File: src/rtl/d_mem_arbiter_pkg.sv
// rtl/d_mem_arbiter_pkg.sv - shared state encodings and direction codes for the data memory arbiter
package d_mem_arbiter_pkg;

    typedef enum logic [1:0] {
        ST_IDLE   = 2'd0,
        ST_GRANT0 = 2'd1,
        ST_GRANT1 = 2'd2,
        ST_DONE   = 2'd3
    } arb_state_e;

    localparam logic DIRECTION_READ  = 1'b0;
    localparam logic DIRECTION_WRITE = 1'b1;

    function automatic arb_state_e grant_state(input logic port);
        return port ? ST_GRANT1 : ST_GRANT0;
    endfunction

endpackage

File: src/rtl/d_mem_arbiter.sv
// rtl/d_mem_arbiter.sv - two-port round-robin arbiter in front of a single data memory
module d_mem_arbiter
    import d_mem_arbiter_pkg::*;
#(
    parameter int d_addr_width = 8'd8
) (
    input  logic                    clk,
    input  logic                    rst,
    input  logic                    s0_req,
    input  logic                    s0_dir,
    input  logic [d_addr_width-1:0] s0_addr,
    input  logic [7:0]              s0_wdata,
    output logic                    s0_ack,
    output logic [7:0]              s0_rdata,
    input  logic                    s1_req,
    input  logic                    s1_dir,
    input  logic [d_addr_width-1:0] s1_addr,
    input  logic [7:0]              s1_wdata,
    output logic                    s1_ack,
    output logic [7:0]              s1_rdata,
    output logic                    m_req,
    output logic                    m_dir,
    output logic [d_addr_width-1:0] m_addr,
    output logic [7:0]              m_wdata,
    input  logic                    m_ack,
    input  logic [7:0]              m_rdata,
    output logic [1:0]              grant
);

    arb_state_e state_q, state_d;
    logic       last_q, last_d;
    logic       pick;

    always_ff @(posedge clk or posedge rst) begin
        if (rst) begin
            state_q <= ST_IDLE;
            last_q  <= 1'b1;
        end else begin
            state_q <= state_d;
            last_q  <= last_d;
        end
    end

    always_comb begin
        state_d = state_q;
        last_d  = last_q;
        pick    = 1'b0;
        m_req   = 1'b0;
        m_dir   = DIRECTION_READ;
        m_addr  = '0;
        m_wdata = '0;
        grant   = 2'b00;
        s0_ack  = 1'b0;
        s1_ack  = 1'b0;
        case (state_q)
            ST_IDLE, ST_DONE: begin
                // On a tie the port that was not served last wins.
                if (s0_req || s1_req) begin
                    pick    = (s0_req && s1_req) ? ~last_q : s1_req;
                    state_d = grant_state(pick);
                    last_d  = pick;
                end else begin
                    state_d = ST_IDLE;
                end
            end
            ST_GRANT0: begin
                m_req   = 1'b1;
                m_dir   = s0_dir;
                m_addr  = s0_addr;
                m_wdata = s0_wdata;
                grant   = 2'b01;
                s0_ack  = m_ack;
                if (m_ack) state_d = ST_DONE;
            end
            ST_GRANT1: begin
                m_req   = 1'b1;
                m_dir   = s1_dir;
                m_addr  = s1_addr;
                m_wdata = s1_wdata;
                grant   = 2'b10;
                s1_ack  = m_ack;
                if (m_ack) state_d = ST_DONE;
            end
            default: state_d = ST_IDLE;
        endcase
    end

    assign s0_rdata = m_rdata;
    assign s1_rdata = m_rdata;

endmodule
File: config.mk
export PLATFORM = ihp-sg13g2
export DESIGN_NAME = d_mem_arbiter
export DESIGN_NICKNAME = d
export VERILOG_FILES = /design/src/rtl/d_mem_arbiter_pkg.sv /design/src/rtl/d_mem_arbiter.sv
export SDC_FILE = /design/constraint.sdc
export NUM_CORES = 1
export LEC_CHECK = 0
export BUFFER_PORTS_ARGS = -buffer_cell sg13g2_buf_2
export CAP_MARGIN = 20
export CORE_AREA = 20 20 83 86
export CTS_BUF_LIST = sg13g2_buf_8 sg13g2_buf_16
export DETAILED_ROUTE_END_ITERATION = 8
export DIE_AREA = 0 0 103 106
export GPL_TIMING_DRIVEN = 0
export PLACE_DENSITY = 0.67
export SLEW_MARGIN = 25
export SYNTH_ARGS = -nofsm -noshare
export SYNTH_HDL_FRONTEND = slang
export SYNTH_SLANG_ARGS = --single-unit
File: constraint.sdc
create_clock -name clk -period 0.8 [get_ports clk]
set_clock_uncertainty 0.1 [all_clocks]
set_input_delay 0.04 -clock clk [delete_from_list [all_inputs] [get_ports clk]]
set_output_delay 0.04 -clock clk [all_outputs]
set_load 0.02 [all_outputs]
; Word level (Yosys, flattened, before mapping)
; Cells that the tools add are included.
[op_classes]
reduce_logical = 6
n_eq_ne = 4
bitwise = 1
n_mux = 12
[ops]
columns = operator, count
row1 = 8-bit case mux with 2 select lines, 2
row2 = 2-bit case mux with 2 select lines, 2
row3 = 2-bit 2-to-1 mux, 3
row4 = "2-bit == test, second input constant", 2
row5 = 1-bit 2-to-1 mux, 4
row6 = 2-bit OR reduction, 2
row7 = "2-bit by 1-bit == test with 1-bit output, second input constant", 1
row8 = 2-bit zero test, 1
row9 = "2-bit by 1-bit inequality test with 1-bit output, second input constant", 1
row10 = 1-bit case mux with 2 select lines, 1
row11 = 2-bit AND reduction, 1
row12 = 1-bit logical AND, 1
row13 = 1-bit logical OR, 1
row14 = 1-bit NOT, 1
[totals]
output_inout_bits = 38
inputBits = 47
elab_cells = 25
register_bits = 3

; Depth between registers and ports, before layout
; Gate-level depths: netlist of the first run.
[depth]
depth_word = 5
depth_mapped = 4
mapped_depth_nobuf = 3

; Worst setup path after synthesis of the first run
; Ideal clock, no wire load.
[synth_path]
kind = register -> register
from = register state_q[1]
to = register state_q[0]
setup_time_ns = 0.130
stages_incl_launch_ff = 4
arrival_ns = 0.526
n_path_buf = 1
t_required_ns = 0.570
synth_period_minus_slack_ns = 0.755
setup_slack_ns = 0.045
path_cell_list = dfrbpq_1 > nor2b_2 > buf_2 > a22oi_1
[synth_via]
elab_chain_cells = 3
word_cells_on_any_way = 8
cone_classes = eq/ne: 4 / mux: 1 / reduce/logical: 3
[synth_rtl]
columns = element, line_no
row1 = start: declaration, d_mem_arbiter.sv:30  ; arb_state_e state_q, state_d;
row2 = start signal: assignment, d_mem_arbiter.sv:39  ; state_q <= state_d;
row3 = "2-bit == test, or another cell as far along", d_mem_arbiter.sv:55  ; case (state_q)
row4 = 2-bit OR reduction (on tied branches), -
row5 = 2-bit case mux with 2 select lines / 2-bit by 1-bit inequality test with 1-bit output (equally long branches), -
; Several ways; a longest one is shown, not always the timed one.
; A chain may end at the register's enable or synchronous reset.

; Worst setup path after layout of the first run
[layout_path]
from = register state_q[0]
to = output m_wdata[4]
[layout_via]
elab_chain_cells = 2
word_cells_on_any_way = 3
cone_classes = eq/ne: 2 / mux: 1
[layout_rtl]
columns = element, line_no
row1 = 2-bit == test / 2-bit by 1-bit == test with 1-bit output (equally long branches), d_mem_arbiter.sv:55
row2 = 8-bit case mux with 2 select lines *, d_mem_arbiter.sv:55
row3 = end: declaration, d_mem_arbiter.sv:24  ; output logic [7:0] m_wdata,
; Every way passes the cells marked *; elsewhere a longest branch is shown, timed or not.

==> results of run 1 <==
per-layer routing:
layer	part of all wire [%]	wire length [µm]	vias up	track usage, %
Metal1	-	-	416	-
Metal2	53	2380	323	14.4
Metal3	44	1990	25	7.57
Metal4	2.2	100	0	0
Metal5	0	0	-	0
worst max-delay path, stage by stage (launching register included):
cell and delay, ps:
dfrbpq_2 190, nor2b_2 150, buf_8 110, buf_8 60
a22oi_1 80, inv_1 70, buf_8 90
power breakdown:
group,switching (mW),internal (mW),total (mW)
clock network,0.0720,0.278,0.350
registers,0.0395,0.319,0.358
logic,1.10,1.76,2.87
state kept, by name (all words and copies together) (netlist names):
name / cells
state_q: 2
last_q: 1
worst min path at each step:
stage / start / end / cells past startpoint
4_1_cts: s1_req / state_q[1] / 3
3_3_place_gp: m_rdata[6] / s1_rdata[6] / 2
3_5_place_dp: m_rdata[6] / s0_rdata[6] / 2
6_report: s0_req / last_q / 3
2_1_floorplan: s1_req / state_q[1] / 2
5_1_grt: s0_req / last_q / 3
stage by stage:
stage	instances	setup WS, ps	setup TNS [ps]	hold WS (ps)
after detailed placement	153	-216	-3240	121
after global routing	169	-253	-4710	27.4
after global placement	149	-3.82	-25.7	121
after CTS	166	-187	-3400	16.0
final	169	-212	-3630	24.4
after floorplan	73	44.5	0	44.9
cell families (layout without fill, tap and decap cells):
logic type,after synthesis,after routing
and+or+nand+nor,6,6
AOI/OAI and AO/OA,22,22
buffers and inverters,41,137
xor gates and xnor gates,1,1
DFF,3,3
cell type report:
| class | count | area (µm²) |
|---|---|---|
| fill | 213 | 1670 |
| timing repair buffer | 92 | 1260 |
| multi-input combinational | 29 | 316 |
| buffer | 20 | 181 |
| sequential | 3 | 151 |
| inverter | 21 | 116 |
| clock buffer | 3 | 70.8 |
| clock inverter | 1 | 5.44 |
repair_timing:
| item | in CTS | in global routing |
|---|---|---|
| setup endpoints to repair | 24 | 25 |
| resized for setup | 29 | 18 |
| pin swaps | 14 | 8 |
| hold buffers | 0 | 0 |
| setup buffers | 9 | 4 |
synthesized netlist by cell type:
cell type  instances
nor2b_2            2
buf_2              2
inv_1             21
buf_1             16
xnor2_1            1
buf_8              2
a21o_1             1
and2_1             2
o21ai_1            1
nand3_1            1
dfrbpq_1           3
nor2b_1            1
a21oi_1            1
a22oi_1           19
==> results.sh, run 1 <==
export IMPL_timing_rr_end="last_q"
export IMPL_drc=0
export IMPL_finalCoreUtilization_pct=55.8
export IMPL_path_clk_slew_ps=20
export IMPL_pin_count=85
export IMPL_synth_area_leaders="a22oi_1, dfrbpq_1, buf_1"
export IMPL_drtIter0Drc=54
export IMPL_fin_crit_sh_pct=127
export IMPL_muxShareOfSynthArea_pct=0
export IMPL_synth_largest_area_cell="a22oi_1"
export IMPL_cts_htree_levels=1
export IMPL_setup_violations=25
export IMPL_crit_end="m_wdata[4]"
export IMPL_synth_xor_area_share_pct=1.92
export IMPL_grt_ovfl_total=0
export IMPL_routed_via_count=764
export IMPL_hold_viol_final=0
export IMPL_synth_top_area_share_pct=27.3
export IMPL_fin_area_mm2=0.00210
export IMPL_power_density_mw_per_mm2=1700
export IMPL_yosys_area_share_simple_pct=8.16
export IMPL_die_x_um=103
export IMPL_cap_violations=0
export IMPL_tightest_slew_ps=115
export IMPL_min_path_type="primary input to flop"
export IMPL_cts_tree="built"
export IMPL_vdd_drop_max_mv=15.1
export IMPL_via_per_inst=4.52
export IMPL_drt_first_pass_iters=4
export IMPL_clock_path_buffers=2
export IMPL_fp_coreArea_mm2=0.00377
export IMPL_final_nets=217
export IMPL_postRouteAntennaNets=0
export IMPL_end_kind="output pin"
export IMPL_grt_max_degree=9
export IMPL_fp_row_count=16
export IMPL_layout_common_cells="buf_2, buf_8, inv_1, buf_1, a22oi_1"
export IMPL_ys_seq_elements=3
export IMPL_rsz0062_at_grt="yes"
export IMPL_cp_required_ps=660
export IMPL_gp_congestion=0.638
export IMPL_cts_root_buf="buf_8"
export IMPL_place_hpwl_um=3570
export IMPL_violations="setup timing"
export IMPL_initial_core_util_pct=20.0
export IMPL_synth_compound_area_share_pct=31.3
export IMPL_postPlaceCellArea_mm2=0.00148
export IMPL_p_leak_nw=133
export IMPL_tap_cells=0
export IMPL_postSynthAreaPerCell_um2=10.4
export IMPL_grt_use_total_pct=5.24
export IMPL_power_mw=3.58
export IMPL_port_buffers=76
export IMPL_yosys_cell_types_count=14
export IMPL_yosysSeqAreaShare_pct=19.4
export IMPL_outcome="finished, violations left"
export IMPL_rrSetupSlack_ps=-90
export IMPL_cts_buffers=3
export IMPL_clkLatencyLatePin_ps=120
export IMPL_dieArea_mm2=0.0109
export IMPL_postSynthCellCount=73
export IMPL_layout_commonest_cell="buf_2"
export IMPL_arrival_ps=870
export IMPL_drv_fanout=0
export IMPL_yosys_warnings=1
export IMPL_postLayoutSetupSlackWorst_ps=-212
export IMPL_clock_fmax_mhz=988
export IMPL_wl_per_cell_um=26.4
export IMPL_fp_dieH_um=106
export IMPL_cp_max_fo=3
export IMPL_startpoint="state_q[0]"
export IMPL_synthToLayoutAreaGrowth_pct=178
export IMPL_setup_worst_path_class="flop to output pin"
export IMPL_wl_um=4470
export IMPL_r2r_start="state_q[1]"
export IMPL_grt_pass1_vias=709
export IMPL_reg2reg_depth=6
export IMPL_syn_nets=120
export IMPL_timing_max_slew_rel_slack_pct=95.4
export IMPL_diodes=0
export IMPL_antenna_found_initial=0
export IMPL_slew_viol_final=0
export IMPL_synth_area_um2=757
export IMPL_cts_sinks=3
export IMPL_grt_pass1_wl_um=5890
export IMPL_drive_gt1_share_pct=59.2
export IMPL_period_needed_ps=1010
export IMPL_crit_path_start_kind="flop"
export IMPL_synth_comb_area_leader="buffers and inverters"
Note: power is estimated with default switching activity, not from simulation.
==> inputs of run 2 (changes only) <==
- CTS_BUF_LIST: sg13g2_buf_8 sg13g2_buf_16 -> sg13g2_buf_16
==> run 2 against run 1 <==
  * The flow still finishes with violations (setup timing)
  * Wire length down 2.8%
  * Combinational power decreased by 1%
  * Via count shrank 1.3%
  * Clock power increased by 84%
  * Register-to-register slack improved by 40 ps
  * Die area unchanged
==> results.sh, run 2 (synthesis gave the netlist of run 1 again) <==
export IMPL_grt_max_degree=9
export IMPL_post_place_ws_ps=-216
export IMPL_top_regs="state_q: 2 flops, last_q: 1 flops"
export IMPL_cts_tree="built"
export IMPL_crit_path_start_kind="flop"
export IMPL_clkLatencyLatePin_ps=110
export IMPL_dr_wl_metal3_um=1980
export IMPL_synthToLayoutAreaGrowth_pct=182
export IMPL_path_cells="nor2b_2 > buf_8 > buf_8 > a22oi_1 > inv_1 > buf_8"
export IMPL_slowest_stage="dfrbpq_2"
export IMPL_drive_gt1_share_pct=57.5
export IMPL_setup_violations=22
export IMPL_tap_cells=0
export IMPL_final_nets=215
export IMPL_antenna_found_initial=0
export IMPL_cap_violations=0
export IMPL_grt_use_total_pct=5.04
export IMPL_wl_metal4_um=86
export IMPL_wl_per_cell_um=26.0
export IMPL_cts_htree_levels=1
export IMPL_vdd_drop_max_mv=30.2
export IMPL_layout_common_cells="buf_2, buf_8, buf_1"
export IMPL_die_x_um=103
export IMPL_postPlaceCellArea_mm2=0.00148
export IMPL_use_metal2_pct=13.5
export IMPL_via_per_inst=4.51
export IMPL_metal4_usage_pct=0
export IMPL_port_buffers=76
export IMPL_cts_sinks=3
export IMPL_cp_required_ps=660
export IMPL_clock_fmax_mhz=1000
export IMPL_fp_row_count=16
export IMPL_grt_ovfl_total=0
export IMPL_fillers=210
export IMPL_power_density_mw_per_mm2=1790
export IMPL_drc=0
export IMPL_path_clk_slew_ps=20
export IMPL_routed_via_count=754
export IMPL_slowest_delay_ps=180
export IMPL_crit_top_cell="buf_8"
export IMPL_gp_congestion=0.638
export IMPL_worst_path_buf_inv=4
export IMPL_fp_dieH_um=106
export IMPL_cts_buffers=3
export IMPL_tightest_slew_ps=116
export IMPL_min_path_type="primary input to flop"
export IMPL_dieArea_mm2=0.0109
export IMPL_critPathTopFamily="buffers and inverters"
export IMPL_cp_max_fo=3
export IMPL_timing_max_slew_rel_slack_pct=95.4
export IMPL_fp_coreArea_mm2=0.00377
export IMPL_clock_path_buffers=2
export IMPL_hold_viol_final=0
export IMPL_cts_hold_buf=0
export IMPL_fin_crit_sh_pct=125
export IMPL_fin_area_mm2=0.00214
export IMPL_wl_metal2_um=2280
export IMPL_top_register="state_q"
export IMPL_postLayoutSetupSlackWorst_ps=-200
export IMPL_wl_um=4340
export IMPL_largest_reg_flops=2
export IMPL_post_place_cells=153
export IMPL_top_usage_layer="Metal2"
export IMPL_drv_fanout=0
export IMPL_period_needed_ps=1000
export IMPL_initial_core_util_pct=20.0
export IMPL_layout_cells_non_filler=167
export IMPL_slew_viol_final=0
export IMPL_grt_pass1_wl_um=5670
export IMPL_rsz0062_at_grt="yes"
export IMPL_place_hpwl_um=3570
export IMPL_violations="setup timing"
export IMPL_arrival_ps=860
export IMPL_setup_worst_path_class="flop to output pin"
export IMPL_pin_count=85
export IMPL_postRouteAntennaNets=0
export IMPL_grtUsagemetal3_pct=7.57
export IMPL_cts_root_buf="buf_16"
export IMPL_drt_first_pass_iters=4
export IMPL_diodes=0
export IMPL_p_leak_nw=133
export IMPL_end_kind="output pin"
export IMPL_outcome="finished, violations left"
export IMPL_finalSetupTns_ps=-3130
export IMPL_drtIter0Drc=38
export IMPL_grt_pass1_vias=697
export IMPL_finalCoreUtilization_pct=56.6
export IMPL_layout_commonest_cell="buf_2"
[run 2: changes by cell type in the layout (fill, tap and decap cells not counted), sizes merged]
cell,change
buf,-2
[run 2: worst paths after layout]
path                                  from    endpoint  depth (start not counted)  slack [ps]
worst min register to register      last_q      last_q                          2         220
worst max register to register  state_q[0]  state_q[1]                          5         -50
worst max-delay path            state_q[0]  m_wdata[4]                          6        -200
min in group asynchronous              rst  state_q[1]                          2          70
max in group asynchronous              rst      last_q                          2         510
worst min-delay path                s1_req  state_q[1]                          3          20
[run 2: layout make-up]
class | count | area, µm² | area share [%]
timing repair buffer | 90 | 1230 | 57.7
multi-input combinational | 29 | 314 | 14.7
buffer | 20 | 181 | 8.49
sequential | 3 | 151 | 7.05
clock buffer | 3 | 136 | 6.37
inverter | 21 | 116 | 5.43
clock inverter | 1 | 5.44 | 0.255
[run 2: routing by layer]
layer   vias up  share of wire (%)
Metal5        -                  0
Metal4        0                2.0
Metal3       21                 45
Metal2      322                 52
Metal1      411                  -
[run 2: per-stage QoR]
stage | power (mW) | hold slack, ps
3_5_place_dp | 1.91 | 121
4_1_cts | 3.32 | 17.4
3_3_place_gp | 1.84 | 121
5_1_grt | 4.00 | 27.7
6_report | 3.83 | 22.3
2_1_floorplan | 1.29 | 44.9
[run 2: worst reg2reg max path: cells and delay by family (launching register included)]
kind / cells / stage delay, ps
compound gates: 1 / 60
buf+inv: 3 / 250
flops: 1 / 180
simple gates: 1 / 140
[run 2: what timing repair did]
| item | 4_1_cts | 5_1_grt |
|---|---|---|
| gates resized for setup | 28 | 14 |
| setup buffers | 6 | 4 |
| pin swaps | 10 | 9 |
| endpoints found under the setup margin | 24 | 24 |
[run 2: where the power goes]
group | internal, mW | switching, mW | total, mW
Combinational | 1.73 | 1.10 | 2.83
Clock | 0.547 | 0.0979 | 0.645
Sequential | 0.319 | 0.0399 | 0.359
Total | 2.60 | 1.23 | 3.83
==> inputs of run 3 (changes only) <==
--- a/config.mk
+++ b/config.mk
@@ -6,4 +6,5 @@
 export NUM_CORES = 1
 export LEC_CHECK = 0
+export ABC_AREA = 1
 export BUFFER_PORTS_ARGS = -buffer_cell sg13g2_buf_2
 export CAP_MARGIN = 20
@@ -13,5 +14,5 @@
 export DIE_AREA = 0 0 103 106
 export GPL_TIMING_DRIVEN = 0
-export PLACE_DENSITY = 0.67
+export PLACE_DENSITY = 0.73
 export SLEW_MARGIN = 25
 export SYNTH_ARGS = -nofsm -noshare
==> constraint.sdc (replaced) <==
create_clock -name clk -period 0.8 [get_ports clk]
set_clock_uncertainty 0.1 [all_clocks]
set_input_delay 0.04 -clock clk [delete_from_list [all_inputs] [get_ports clk]]
set_output_delay 0.04 -clock clk [all_outputs]
set_load 0.01 [all_outputs]
==> run 3 against run 2 <==
  * The flow still finishes with violations (setup timing)
  * Clock power about the same
  * Cell count grew 17%
  * Via count increased by 7.8%
  * Worst setup slack got worse by 6.4 ps
  * Sequential share of layout area hardly changed
  * Die area unchanged
  * Register-to-register slack got worse by 100 ps
  * Cell area rose by 0.59%
  * Wire length decreased by 2.7%
  * Critical endpoint is now m_addr[6]
==> results.sh, run 3 <==
export IMPL_fp_coreArea_mm2=0.00377
export IMPL_use_metal2_pct=11.4
export IMPL_power_density_mw_per_mm2=1470
export IMPL_rsz0062_at_grt="yes"
export IMPL_p_seq_share_pct=11.1
export IMPL_cp_required_ps=660
export IMPL_grtUsagemetal3_pct=9.25
export IMPL_fin_crit_sh_pct=126
export IMPL_post_place_cells=178
export IMPL_slowest_stage="dfrbpq_2"
export IMPL_crit_path_start_kind="flop"
export IMPL_grt_pass1_wl_um=5920
export IMPL_synth_ff_type="dfrbpq_1"
export IMPL_crit_end="m_addr[6]"
export IMPL_top_regs="state_q: 2 flops, last_q: 1 flops"
export IMPL_yosys_warnings=1
export IMPL_synthToLayoutAreaGrowth_pct=124
export IMPL_antenna_found_initial=0
export IMPL_wl_per_cell_um=21.7
export IMPL_routed_via_count=813
export IMPL_startpoint="state_q[1]"
export IMPL_swShare_pct=33.2
export IMPL_rrSetupSlack_ps=-150
export IMPL_place_hpwl_um=3510
export IMPL_crit_top_cell="buf_16"
export IMPL_p_leak_nw=126
export IMPL_layout_commonest_cell="buf_2"
export IMPL_yosys_cell_types_count=18
export IMPL_path_clk_slew_ps=20
export IMPL_postRouteAntennaNets=0
export IMPL_metal4_usage_pct=0
export IMPL_arrival_ps=870
export IMPL_synth_area_um2=960
export IMPL_hold_viol_final=0
export IMPL_drt_first_pass_iters=4
export IMPL_gp_congestion=0.618
export IMPL_synth_largest_area_cell="o21ai_1"
export IMPL_fin_area_mm2=0.00215
export IMPL_cts_htree_levels=1
export IMPL_fillers=221
export IMPL_postSynthCellCount=98
export IMPL_r2r_start="state_q[1]"
export IMPL_clkLatencyLatePin_ps=110
export IMPL_wl_um=4230
export IMPL_postPlaceCellArea_mm2=0.00168
export IMPL_post_place_ws_ps=-502
export IMPL_die_x_um=103
export IMPL_setup_worst_path_class="flop to output pin"
export IMPL_final_nets=243
export IMPL_postLayoutSetupSlackWorst_ps=-207
export IMPL_tap_cells=0
export IMPL_synth_most_common_cell="inv_1"
export IMPL_yosysSeqAreaShare_pct=15.3
export IMPL_cts_root_buf="buf_16"
export IMPL_grt_use_total_pct=5.09
export IMPL_outcome="finished, violations left"
export IMPL_p_clk_share_pct=20.3
export IMPL_pin_count=85
export IMPL_dieArea_mm2=0.0109
export IMPL_timing_max_slew_rel_slack_pct=95.4
export IMPL_vdd_drop_max_mv=9.61
export IMPL_initial_core_util_pct=25.4
export IMPL_cts_sinks=3
export IMPL_fp_row_count=16
export IMPL_yosys_top_cells_count="inv_1, o21ai_1, buf_1"
export IMPL_via_per_inst=4.17
export IMPL_cts_tree="built"
export IMPL_internal_power_mw=2.12
export IMPL_p_switching_mw=1.05
export IMPL_clock_fmax_mhz=993
export IMPL_violations="setup timing"
export IMPL_layout_common_cells="buf_2, buf_1, inv_1"
export IMPL_drc=0
export IMPL_synth_top_area_share_pct=16.1
export IMPL_synth_area_leaders="o21ai_1, dfrbpq_1, nand2_2"
export IMPL_end_kind="output pin"
export IMPL_cts_buffers=3
export IMPL_cts_hold_buf=0
export IMPL_path_cells="inv_4 > nand2_2 > inv_8 > buf_16 > buf_16 > buf_16 > nand2_2 > o21ai_1 > buf_2"
export IMPL_power_mw=3.17
export IMPL_drv_fanout=0
export IMPL_drive_gt1_share_pct=56.9
export IMPL_drtIter0Drc=38
export IMPL_setup_violations=25
export IMPL_syn_nets=145
export IMPL_cp_max_fo=8
export IMPL_period_needed_ps=1010
export IMPL_diodes=0
export IMPL_slew_viol_final=0
export IMPL_min_path_type="primary input to async pin"
export IMPL_tightest_slew_ps=116
export IMPL_clock_path_buffers=2
export IMPL_grt_ovfl_total=0
export IMPL_port_buffers=76
export IMPL_cap_violations=0
export IMPL_timing_rr_end="state_q[1]"
export IMPL_reg2reg_depth=8
export IMPL_fp_dieH_um=106
export IMPL_slowest_delay_ps=190
export IMPL_p_comb_share_pct=68.6
export IMPL_ys_seq_elements=3
export IMPL_grt_max_degree=9
export IMPL_top_usage_layer="Metal2"
export IMPL_grt_pass1_vias=849
export IMPL_postSynthAreaPerCell_um2=9.79
export IMPL_top_register="state_q"
export IMPL_layout_cells_non_filler=195
export IMPL_largest_reg_flops=2
[run 3: repair_timing]
| item | in CTS | in global routing |
|---|---|---|
| resized for setup | 26 | 4 |
| pin swaps | 1 | 2 |
| endpoints found under the hold margin | 0 | 0 |
| setup buffers | 10 | 5 |
| setup endpoints to repair | 23 | 25 |
[run 3: kinds of logic (layout without fill, tap and decap cells)]
kind of cell	count (synthesis)	after routing	share of synthesized area, %
AO/OA/AOI/OAI	18	18	17.0
XOR/XNOR	1	1	1.51
buffers and inverters	43	140	36.5
flip-flops	3	3	15.3
AND/OR/NAND/NOR	33	33	29.7
[run 3: layout make-up]
cell class / count / area (µm²) / share of cell area (%)
Multi-Input combinational cell: 52 / 477 / 22.2
Buffer: 19 / 209 / 9.70
Clock inverter: 1 / 5.44 / 0.253
Clock buffer: 3 / 136 / 6.33
Inverter: 24 / 156 / 7.26
Timing Repair Buffer: 93 / 1020 / 47.3
Sequential cell: 3 / 151 / 7.00
[run 3: worst min path at each step]
| stage | end | start | slack [ps] | cells past startpoint |
|---|---|---|---|---|
| after CTS | state_q[1] | rst | 80 | 2 |
| final | state_q[0] | rst | 70 | 2 |
| after global placement | s1_rdata[3] | m_rdata[3] | 100 | 2 |
| after detailed placement | s0_rdata[5] | m_rdata[5] | 100 | 2 |
| after floorplan | s0_rdata[0] | m_rdata[0] | 50 | 1 |
| after global routing | last_q | rst | 90 | 2 |
[run 3: routing by layer]
layer | wire length, µm | vias to the layer above
Metal3 | 2150 | 8
Metal2 | 2060 | 335
Metal5 | 0 | -
Metal1 | - | 470
Metal4 | 21 | 0
[run 3: power by group through the flow]
stage	logic, mW	clock network [mW]	registers [mW]
finish	2.17	0.643	0.351
detailed placement	1.45	0	0.349
global route	2.34	0.658	0.355
floorplan	0.833	0	0.345
CTS	2.11	0.645	0.350
global placement	1.39	0	0.349
[run 3: critical path: cells and delay by family (launching register included)]
kind	cells	cell delay, ps
compound gates	1	40
buf+inv	6	380
flops	1	190
simple gates	2	140
[run 3: stage by stage]
stage	hold WS, ps	utilization [%]	TNS (ps)
2_1_floorplan	46.9	-	0
4_1_cts	76.4	56.2	-3910
3_3_place_gp	105	43.7	-101
3_5_place_dp	105	44.5	-5680
6_report	74.6	57.0	-3780
5_1_grt	93.0	57.0	-4980
